--- config.mk ---
export PLATFORM = asap7
export DESIGN_NAME = reg_spill_fill
export DESIGN_NICKNAME = d
export VERILOG_FILES = /design/src/rtl/reg_spill_fill.sv
export SDC_FILE = /design/constraint.sdc
export NUM_CORES = 1
export LEC_CHECK = 0
export BUFFER_PORTS_ARGS = -buffer_cell BUFx4_ASAP7_75t_R
export CAP_MARGIN = 20
export CORE_ASPECT_RATIO = 0.8
export CORE_UTILIZATION = 54
export CORNER = BC
export DETAILED_ROUTE_END_ITERATION = 10
export HOLD_SLACK_MARGIN = 15.0
export PLACE_DENSITY = 0.85
export SYNTH_ARGS = -nofsm -noshare
export SYNTH_HDL_FRONTEND = slang
export SYNTH_SLANG_ARGS = --single-unit
--- constraint.sdc ---
# times in ps, capacitances in fF
create_clock -name clk_i -period 620 [get_ports clk_i]
set_input_delay 31 -clock clk_i [delete_from_list [all_inputs] [get_ports clk_i]]
set_output_delay 31 -clock clk_i [all_outputs]
set_load 1 [all_outputs]
--- src/rtl/reg_spill_fill.sv ---
// Block-transfer engine between the register file and data memory.
// Spill copies a register run to memory, fill copies memory back; each element waits for grant_i.
module reg_spill_fill #(
  parameter int unsigned PW = 4,
  parameter int unsigned AW = 8
) (
  input  logic          clk_i,
  input  logic          reset_i,
  input  logic          start_i,
  input  logic          mode_i,
  input  logic [PW:0]   first_reg_i,
  input  logic [PW:0]   count_i,
  input  logic [AW-1:0] base_addr_i,
  input  logic          grant_i,
  output logic [PW:0]   rf_rd_addr_o,
  input  logic [7:0]    rf_rd_dat_i,
  output logic          rf_wr_en_o,
  output logic [PW:0]   rf_wr_addr_o,
  output logic [7:0]    rf_wr_dat_o,
  output logic [AW-1:0] mem_addr_o,
  output logic          mem_wr_en_o,
  output logic [7:0]    mem_wr_dat_o,
  input  logic [7:0]    mem_rd_dat_i,
  output logic          busy_o,
  output logic          done_o,
  output logic          err_o
);

  typedef enum logic [1:0] {StIdle, StXfer, StDone, StErr} state_e;

  localparam logic [PW+1:0] NumRegs = {2'b01, {PW{1'b0}}};

  state_e        state_q;
  logic [PW:0]   idx_q;
  logic          mode_q;
  logic [PW:0]   first_q;
  logic [PW:0]   count_q;
  logic [AW-1:0] base_q;
  logic          busy_q;
  logic          done_q;
  logic          err_q;

  logic [PW+1:0] req_end;
  logic          req_bad;
  logic          last_elem;
  logic [PW:0]   reg_addr;
  logic [AW-1:0] elem_addr;

  // Range check is one bit wider than the pointer so first+count cannot wrap.
  assign req_end   = {1'b0, first_reg_i} + {1'b0, count_i};
  assign req_bad   = (count_i == '0) || (req_end > NumRegs);
  assign last_elem = (idx_q == count_q - (PW+1)'(1));
  assign reg_addr  = first_q + idx_q;
  assign elem_addr = base_q + AW'(idx_q);

  always_ff @(posedge clk_i or posedge reset_i) begin
    if (reset_i) begin
      state_q <= StIdle;
      idx_q   <= '0;
      mode_q  <= 1'b0;
      first_q <= '0;
      count_q <= '0;
      base_q  <= '0;
      busy_q  <= 1'b0;
      done_q  <= 1'b0;
      err_q   <= 1'b0;
    end else begin
      done_q <= 1'b0;
      err_q  <= 1'b0;
      unique case (state_q)
        StIdle: begin
          if (start_i) begin
            mode_q  <= mode_i;
            first_q <= first_reg_i;
            count_q <= count_i;
            base_q  <= base_addr_i;
            idx_q   <= '0;
            if (req_bad) begin
              state_q <= StErr;
              err_q   <= 1'b1;
            end else begin
              state_q <= StXfer;
              busy_q  <= 1'b1;
            end
          end
        end
        StXfer: begin
          if (grant_i) begin
            if (last_elem) begin
              state_q <= StDone;
              busy_q  <= 1'b0;
              done_q  <= 1'b1;
            end else begin
              idx_q <= idx_q + (PW+1)'(1);
            end
          end
        end
        StDone:  state_q <= StIdle;
        StErr:   state_q <= StIdle;
        default: state_q <= StIdle;
      endcase
    end
  end

  // Port drive is combinational in state so an async reset drops the write enables at once.
  always_comb begin
    rf_rd_addr_o = '0;
    rf_wr_en_o   = 1'b0;
    rf_wr_addr_o = '0;
    rf_wr_dat_o  = '0;
    mem_addr_o   = '0;
    mem_wr_en_o  = 1'b0;
    mem_wr_dat_o = '0;
    if (state_q == StXfer) begin
      mem_addr_o = elem_addr;
      if (mode_q) begin
        rf_wr_addr_o = reg_addr;
        rf_wr_dat_o  = mem_rd_dat_i;
        rf_wr_en_o   = grant_i;
      end else begin
        rf_rd_addr_o = reg_addr;
        mem_wr_dat_o = rf_rd_dat_i;
        mem_wr_en_o  = grant_i;
      end
    end
  end

  assign busy_o = busy_q;
  assign done_o = done_q;
  assign err_o  = err_q;

endmodule

# Word level (Yosys, flattened, before mapping)
# Cells that the tools add are included.
word_totals:
  input_bits: 39
  latch_bits: 0
  register_bits: 29
  ram_bits: 0
  romBits: 0
  out_inout_bits: 39
  n_memories: 0
op_classes:
  bitwise: 0
  n_reduce_logical: 9
  n_lt_le_gt_ge: 1
  mul: 0
  shifts: 0
  div_mod_pow: 0
  n_eq_ne: 9
  muxes: 33
  add_sub_neg: 5
op_table:
  columns: ["cell", "count"]
  rows:
  - ["2-to-1 mux 8 bit", 5]
  - ["2-to-1 mux 5 bit", 7]
  - ["2-to-1 mux 1 bit", 14]
  - ["inequality test 2 bit, second input constant", 5]
  - ["one-hot mux 5 bit (2 select lines)", 1]
  - ["adder 8 x 5 -> 8 bit", 1]
  - ["2-to-1 mux 2 bit", 4]
  - ["adder 5 x 5 -> 6 bit", 1]
  - ["> comparator 6 x 5 -> 1 bit, second input constant", 1]
  - ["one-hot mux 2 bit (3 select lines)", 1]
  - ["adder 5 x 1 -> 5 bit, second input constant", 1]
  - ["adder 5 bit", 1]
  - ["== test 5 bit", 1]
  - ["logical NOT 5 bit", 1]
  - ["AND reduction 5 bit", 1]
  - ["subtractor 5 x 1 -> 5 bit, second input constant", 1]
  - ["== test 2 bit, second input constant", 2]
  - ["AND reduction 4 bit", 1]
  - ["AND reduction 3 bit", 1]
  - ["== test 2 x 1 -> 1 bit, second input constant", 1]
  - ["logical NOT 2 bit", 1]
  - ["one-hot mux 1 bit (2 select lines)", 1]
  - ["AND reduction 2 bit", 1]
  - ["nonzero test 2 bit", 1]
  - ["other kinds (2)", 2]

# Depth between registers and ports, before layout
# Gate-level depths: netlist of run 1.
depth:
  depth_word: 6
  depth_mapped: 11
  depth_no_buf: 10

# Worst setup path before layout of run 1
# Ideal clock, no wire load.
synth_path:
  path_kind: "register to output"
  start: "register idx_q[0]"
  end: "output mem_addr_o[7]"
  stages_incl_launch_ff: 12
  path_slack_ps: 334.3
  arrival_ps: 254.7
  required_ps: 589.0
  path_cell_list: "DFFASRHQNx1 -> BUFx2 -> OR2x2 -> FAx1 -> INVx1 -> MAJx2 -> MAJx2 -> INVx1 -> FAx1 -> OR3x1 -> XOR2x2 -> AND2x2"
synth_between:
  elab_chain_len: 2
synth_rtl:
  columns: ["item", "line_no", "rtl"]
  rows:
  - ["start, declared", "34", "logic [PW:0] idx_q;"]
  - ["start signal, assigned", "94", "idx_q <= idx_q + (PW+1)'(1);"]
  - ["adder 8 x 5 -> 8 bit", "54", "assign elem_addr = base_q + AW'(idx_q);"]
  - ["2-to-1 mux 8 bit", "114", "if (state_q == StXfer) begin"]
  - ["end, declared", "20", "output logic [AW-1:0] mem_addr_o,"]
# Every way passes these cells.

# Worst setup path in the final report of run 1
# Ends and elaborated chain as after synthesis.

==> results.rst, run 1 <==
.. list-table::
   :header-rows: 1

   * - Metric
     - Value
   * - Leakage power summed over all cells
     - 0.0255 uW
   * - Worst EP required
     - 589 ps
   * - Fmax
     - 2780 MHz
   * - Combined area of all synthesized cells
     - 29.9 um2
   * - Via total after detailed routing
     - 2,375
   * - Number of hold violations in the final report
     - 0
   * - Setup repair after global routing missed its margin
     - false
   * - Setup clock skew after layout
     - roughly 3.0 ps
   * - Via density per instance
     - 6.18
   * - Number of pins exceeding their max-slew limit in the final report
     - 0
   * - Clock network latency to the later pin of the worst-skew pair
     - 37 ps
   * - Seq/Total Area, Yosys
     - between 30% and 40%
   * - Top library cells by usage in the layout, fill and taps aside
     - 77 x BUFx4, 34 x AND3x1, 29 x DFFASRHQNx1, 29 x TIEHIx1, 25 x OA21x2
   * - Final period utilization
     - roughly three fifths
   * - # fillers
     - 269
   * - H-tree depth
     - 2
   * - Yosys top cell area share
     - a little under two fifths
   * - Final setup violation count
     - 0
   * - Final hold slack
     - 22.6 ps
   * - Maximum capacitance violations
     - 0
   * - CP arrival
     - 329 ps
   * - Pin count of the biggest net entering global routing
     - 39
   * - Total CTS buffers
     - 5
   * - Normalized max-slew margin
     - 41.3%
   * - First drt pass iteration count
     - 3
   * - Residual DRC count
     - 0
   * - Num rows
     - 24
   * - DIE AREA
     - 89.2 um2
   * - Library cells used by synthesis
     - 29
   * - Number of buffers added on ports
     - 77
   * - Top post-synthesis cells by area
     - DFFASRHQNx1 37%, AND3x1 10%, OA21x2 8.5%
   * - Peak fanout along the critical path
     - 8
   * - Length of routed M4 wiring
     - 72 um
   * - Post-detail-place hpwl
     - 492 um
   * - Clock transition time at the flip-flop clock pins of the worst setup and hold paths
     - 21 ps
   * - Placeable core region
     - about 54 um2
   * - Cell type contributing the most total cell area after synthesis
     - DFFASRHQNx1
   * - Type of the worst setup path
     - flop to output port
   * - Effective utilization at floorplan
     - 55.8%
   * - Synthesized flop and latch total
     - 29
   * - Root cell of the clock tree
     - BUFx2
   * - Synthesis-to-layout area growth
     - 39.8%
   * - Cell count after placement
     - 360
   * - Slowest cell delay on critical path
     - 68 ps
   * - Wire length of the first global-routing pass
     - 1.05 mm
   * - Clock Sinks
     - 29
   * - Antenna diode count
     - 0
   * - Synthesized instance count
     - 218
   * - Total routing resource utilization after global routing
     - 9.13%
   * - Maximum root-to-sink buffer count
     - 2
   * - HP Class
     - input pin to flop
   * - Standard cell with the maximum stage delay on the critical path
     - DFFASRHQNx1
   * - Width of the die
     - 10.3 um
   * - I/O pin count
     - 78
   * - CP Cell Sequence
     - OR2x2, FAx1, INVx1, MAJx2, MAJx2, INVx1, FAx1, OR3x1, XOR2x2, AND2x2, BUFx4
   * - Crit path capture type
     - output port
   * - Detailed-route wire length per cell
     - about 1.7 um
   * - Final cell count without fillers
     - 384
   * - Length of routed wiring on M2
     - 248 um
   * - Leading cell type in the layout, fill and taps excluded
     - BUFx4
   * - NumNets Final
     - 380
   * - Avg Synthesized Cell Area
     - 0.137 um2
   * - Detailed-route wire length
     - 649 um
   * - Vias in the first global route
     - 2,143
   * - Worst supply voltage drop on vdd
     - 2890 uV
   * - Global route total overflow
     - 0
   * - PD cells
     - approximately 14,000 nW/um2
   * - First DRT Iteration DRCs
     - 83
   * - Worst Tran Pin Value
     - about 190 ps
   * - Post-route ant nets
     - 0
   * - Die Ht
     - 8.65 um
   * - Synth Warn #
     - 1
   * - Crit path launch type
     - flop
   * - RePlAce Congestion
     - 0.535
   * - Detail Route M3 WL
     - 300 um
   * - Time the worst path needs with I/O delays and setup
     - 360 ps
   * - Share of post-route cells with drive strength above 1
     - 51.8%
   * - Final sum of negative setup slack
     - 0 ps
   * - Status
     - complete, no violations
   * - TritonCTS clock tree
     - done
-- layout make-up --
type	instances	area (um2)	share of cell area, %
Tap cell	48	1.40	3.35
Clock inverter	1	0.0729	0.175
Inverter	22	0.962	2.30
Multi-Input combinational cell	155	17.1	40.8
Sequential cell	29	11.0	26.3
Timing Repair Buffer	93	9.40	22.5
Tie cell	29	1.27	3.04
Clock buffer	7	0.612	1.47
-- Yosys cell counts, drive strengths merged --
master     instances
AND3              34
DFFASRHQN         29
OA21              25
INV               22
AND2              15
NAND2             15
BUF               11
OR2               10
XNOR2             10
NOR2               7
FA                 6
XOR2               6
OA211              5
OR3                4
OR4                4
MAJ                3
AOI21              2
NAND3              2
AND4               1
AO211              1
AO21               1
AO31               1
OA31               1
OAI21              1
OR5                1
TIEHI              1
-- layer usage --
layer | up-vias | track usage (%) | part of all wire, %
M5 | 0 | 3.40 | 4.2
M2 | 1270 | 22.0 | 38
M7 | - | 0 | 0
M6 | 0 | 0 | 0
M3 | 163 | 16.4 | 46
M4 | 35 | 3.08 | 11
M1 | 907 | - | -
-- where the power goes --
group | internal, uW | total, uW | switching (uW)
sequential | 113 | 155 | 42.6
clock | 20.9 | 46.0 | 25.1
combinational | 226 | 377 | 151
total | 359 | 578 | 219
-- kinds of logic (layout without fill, tap and decap cells) --
| kind of cell | Yosys count | count (layout) | synth area share, % |
|---|---|---|---|
| fa+ha+maj | 9 | 9 | 5.42 |
| buf+inv | 33 | 123 | 5.95 |
| simple gates | 93 | 93 | 28.6 |
| other cells | 1 | 29 | 0.146 |
| flops | 29 | 29 | 36.8 |
| compound gates | 37 | 37 | 14.3 |
| xor+xnor | 16 | 16 | 8.78 |
-- state kept, by name (all words and copies together), names as in the netlist --
register / flops
base_q: 8
count_q: 5
first_q: 5
idx_q: 5
state_q: 2
busy_o: 1
done_o: 1
err_o: 1
mode_q: 1
-- per-stage QoR --
step	area, um2	utilization [%]	total power [uW]	worst slack (ps)
floorplan	31.1	-	425	334
global placement	39.5	73.9	523	307
detailed placement	39.5	73.9	526	303
CTS	41.2	77.0	573	260
global route	41.8	78.0	598	248
finish	41.8	78.0	578	260
-- worst paths after layout --
| check | from | endpoint | slack, ps | cells after the start |
|---|---|---|---|---|
| worst min register to register | busy_o$_DFFE_PP0P_ | busy_o$_DFFE_PP0P_ | 49 | 2 |
| min in group asynchronous | reset_i | mode_q$_DFFE_PP0P_ | 42 | 2 |
| worst max register to register | idx_q[3]$_DFFE_PP0P_ | idx_q[4]$_DFFE_PP0P_ | 399 | 6 |
| worst min-delay path | base_addr_i[4] | base_q[4]$_DFFE_PP0P_ | 23 | 3 |
| max in group asynchronous | reset_i | base_q[7]$_DFFE_PP0P_ | 546 | 2 |
| worst max-delay path | idx_q[0]$_DFFE_PP0P_ | mem_addr_o[7] | 260 | 11 |
-- repair_timing --
action	in CTS	in global routing
endpoints found under the hold margin	14	0
resized for setup	0	0
setup buffers	0	0
hold buffers	14	0
-- critical path, delay by kind of cell, from the launching register on --
family	cells	cell delay, ps
xor+xnor	1	25
buf+inv	3	39
flops	1	68
fa+ha+maj	4	90
simple gates	3	68
(Power assumes the default switching activity.)
==> run 2, diff against run 1 <==
CORE_UTILIZATION = 47   (was 54)
PLACE_DENSITY = 0.78   (was 0.85)
clock period = 320 ps   (was 620 ps; I/O delays follow)
==> results.rst, run 2 (synthesis results as in run 1) <==
.. list-table::
   :header-rows: 1

   * - Metric
     - Value
   * - I/O pin count
     - 78 (unchanged)
   * - Detail Route M3 WL
     - 338 um (was 300 um)
   * - First drt pass iteration count
     - 3 (unchanged)
   * - Length of routed wiring on M2
     - 247 um (was 248 um)
   * - Clock Sinks
     - 29 (unchanged)
   * - Num rows
     - 26 (was 24)
   * - Combined flip-flop and latch cell area
     - 11.0 um2 (unchanged)
   * - Detailed-route wire length
     - 672 um (was 649 um)
   * - Pin count of the biggest net entering global routing
     - 31 (was 39)
   * - Number of pins exceeding their max-slew limit in the final report
     - 0 (unchanged)
   * - Crit path launch type
     - flop (unchanged)
   * - H-tree depth
     - 2 (unchanged)
   * - Proportion of power drawn by the clock network
     - 7.9% (was 8.0%)
   * - Global route total overflow
     - 0 (unchanged)
   * - Maximum root-to-sink buffer count
     - 2 (unchanged)
   * - TritonCTS clock tree
     - done (unchanged)
   * - Biggest register
     - base_q (unchanged)
   * - Total routing resource utilization after global routing
     - 8.49% (was 9.13%)
   * - Fmax
     - 3270 MHz
   * - Top library cells by usage in the layout, fill and taps aside
     - 77 x BUFx4, 40 x BUFx2, 34 x AND3x1 (was 77 x BUFx4, 34 x AND3x1, 29 x DFFASRHQNx1, 29 x TIEHIx1, 25 x OA21x2)
   * - Relative contribution of sequential cells to total power
     - 25.4% (was 26.9%)
   * - Width of the die
     - 10.9 um (was 10.3 um)
   * - Clock network latency to the later pin of the worst-skew pair
     - 38 ps (was 37 ps)
   * - Highest routing layer actually used
     - M5 (unchanged)
   * - Peak fanout along the critical path
     - 3 (was 8)
   * - Root cell of the clock tree
     - BUFx2 (unchanged)
   * - Clock transition time at the flip-flop clock pins of the worst setup and hold paths
     - 23 ps (was 21 ps)
   * - Number of buffers added on ports
     - 77 (unchanged)
   * - Status
     - complete, no violations (unchanged)
   * - Time the worst path needs with I/O delays and setup
     - between 300 and 400 ps
   * - Worst Tran Pin Value
     - 181 ps (was 188 ps)
   * - DIE AREA
     - 99.6 um2 (was 89.2 um2)
   * - Antenna diode count
     - 0 (unchanged)
   * - Effective utilization at floorplan
     - 48.1% (was 55.8%)
   * - PD cells
     - 26,100 nW/um2 (was 13,800 nW/um2)
   * - Via total after detailed routing
     - 2,536 (was 2,375)
   * - CP arrival
     - 290 ps (was 329 ps)
   * - Switching power total
     - 430 uW (was 219 uW)
   * - Internal Pwr Total
     - 707 uW (was 359 uW)
   * - Multi-input logic area
     - 17.1 um2 (unchanged)
   * - Synthesis-to-layout area growth
     - 45.6% (was 39.8%)
   * - Buffering stage count on the worst path with inverters included
     - 3 (unchanged)
   * - Die Ht
     - 9.13 um (was 8.65 um)
   * - Leading cell type in the layout, fill and taps excluded
     - BUFx4 (unchanged)
   * - NumNets Final
     - 405 (was 380)
   * - Setup repair after global routing missed its margin
     - false (unchanged)
   * - Normalized max-slew margin
     - 43.4% (was 41.3%)
   * - Final sum of negative setup slack
     - 0 ps (unchanged)
   * - Number of hold violations in the final report
     - 0 (unchanged)
   * - Combinational share of power
     - 66.7% (was 65.2%)
   * - Leakage power summed over all cells
     - 0.0263 uW (was 0.0255 uW)
   * - # fillers
     - 344 (was 269)
   * - Residual DRC count
     - 0 (unchanged)
   * - Type of the worst setup path
     - flop to output port (unchanged)
   * - Total CTS buffers
     - 5 (unchanged)
   * - Worst EP required
     - 304 ps (was 589 ps)
   * - RePlAce Congestion
     - 0.514 (was 0.535)
   * - Sw frac
     - 37.8% (was 37.9%)
   * - Core Util, Final
     - 70.0% (was 78.0%)
   * - Flip-flop count of the largest register after layout
     - 8 (unchanged)
   * - Setup clock skew after layout
     - 4.21 ps (was 2.96 ps)
   * - CP Cell Sequence
     - OR2x2, FAx1, INVx1, MAJx2, MAJx2, INVx2, FAx1, OR3x1, XOR2x2, AND2x2, BUFx4 (was OR2x2, FAx1, INVx1, MAJx2, MAJx2, INVx1, FAx1, OR3x1, XOR2x2, AND2x2, BUFx4)
   * - CP delay by family, top
     - adder cells (unchanged)
   * - Maximum capacitance violations
     - 0 (unchanged)
   * - Final period utilization
     - 95.5%
   * - Post-detail-place hpwl
     - 502 um (was 492 um)
   * - Detailed-route wire length per cell
     - 1.63 um (was 1.69 um)
   * - Placeable core region
     - 62.2 um2 (was 53.5 um2)
   * - Length of routed M4 wiring
     - 53 um (was 72 um)
   * - Share of post-route cells with drive strength above 1
     - 55.4% (was 51.8%)
   * - Final setup violation count
     - 0 (unchanged)
   * - Crit path capture type
     - output port (unchanged)
   * - Post-route ant nets
     - 0 (unchanged)
   * - Wire length of the first global-routing pass
     - 1.10 mm (was 1.05 mm)
   * - Standard cell with the maximum stage delay on the critical path
     - DFFASRHQNx1 (unchanged)
   * - Slowest cell delay on critical path
     - 45 ps (was 68 ps)
   * - Vias in the first global route
     - 2,372 (was 2,143)
   * - First DRT Iteration DRCs
     - 48 (was 83)
   * - Worst supply voltage drop on vdd
     - 7210 uV (was 2890 uV)
   * - HP Class
     - input pin to flop (unchanged)
   * - Via density per instance
     - 6.14 (was 6.18)
## run 2: power groups by stage
| stage | combinational [uW] | sequential (uW) | clock [uW] |
|---|---|---|---|
| floorplan | 542 | 281 | 0 |
| global placement | 728 | 294 | 0 |
| detailed placement | 734 | 295 | 0 |
| CTS | 750 | 289 | 89.2 |
| global route | 790 | 294 | 93.4 |
| finish | 759 | 289 | 89.6 |
## run 2: worst paths after layout
path	from	to	slack (ps)	cells past startpoint
min in group asynchronous	reset_i	done_o$_DFF_PP0_	26	2
worst max-delay path	base_q[0]$_DFFE_PP0P_	mem_addr_o[7]	14	11
worst max register to register	idx_q[3]$_DFFE_PP0P_	idx_q[4]$_DFFE_PP0P_	100	6
worst min-delay path	base_addr_i[2]	base_q[2]$_DFFE_PP0P_	18	4
worst min register to register	base_q[7]$_DFFE_PP0P_	base_q[7]$_DFFE_PP0P_	50	2
max in group asynchronous	reset_i	base_q[6]$_DFFE_PP0P_	264	2
## run 2: per-layer routing
| metal | track usage [%] | vias up |
|---|---|---|
| M5 | 3.33 | 0 |
| M4 | 2.47 | 52 |
| M6 | 0 | 0 |
| M2 | 18.6 | 1371 |
| M1 | - | 958 |
| M3 | 17.0 | 155 |
| M7 | 0 | - |
## run 2: worst min-delay path, delay by kind of cell
family                 cells  cell delay (ps)
and+or+nand+nor            1               16
buffers and inverters      2               27
AOI/OAI and AO/OA          1               11
## run 2: what timing repair did
| item | 4_1_cts | 5_1_grt |
|---|---|---|
| hold buffers | 34 | 0 |
| setup endpoints to repair | 1 | 1 |
| setup buffers | 1 | 3 |
| hold endpoints to repair | 20 | 0 |
| pin swaps | 0 | 5 |
| gates resized for setup | 0 | 1 |
## run 2: final cells by class
type                       instances  share of cell area [%]
inverter                          22                    2.25
tap                               52                    3.49
tie                               29                    2.92
clock inverter                     1                   0.168
multi-input combinational        155                    39.2
timing repair buffer             118                    25.3
sequential                        29                    25.3
clock buffer                       7                    1.41
## run 2: per-stage QoR
step	setup slack (ps)	instances	hold WS, ps	instance area [um2]	power, uW
floorplan	49.3	246	20.9	31.1	823
global placement	41.1	367	38.2	40.0	1020
detailed placement	36.4	367	38.2	40.0	1030
CTS	1.35	410	18.3	43.2	1130
global route	4.11	413	16.4	43.5	1180
finish	14.3	413	18.2	43.5	1140
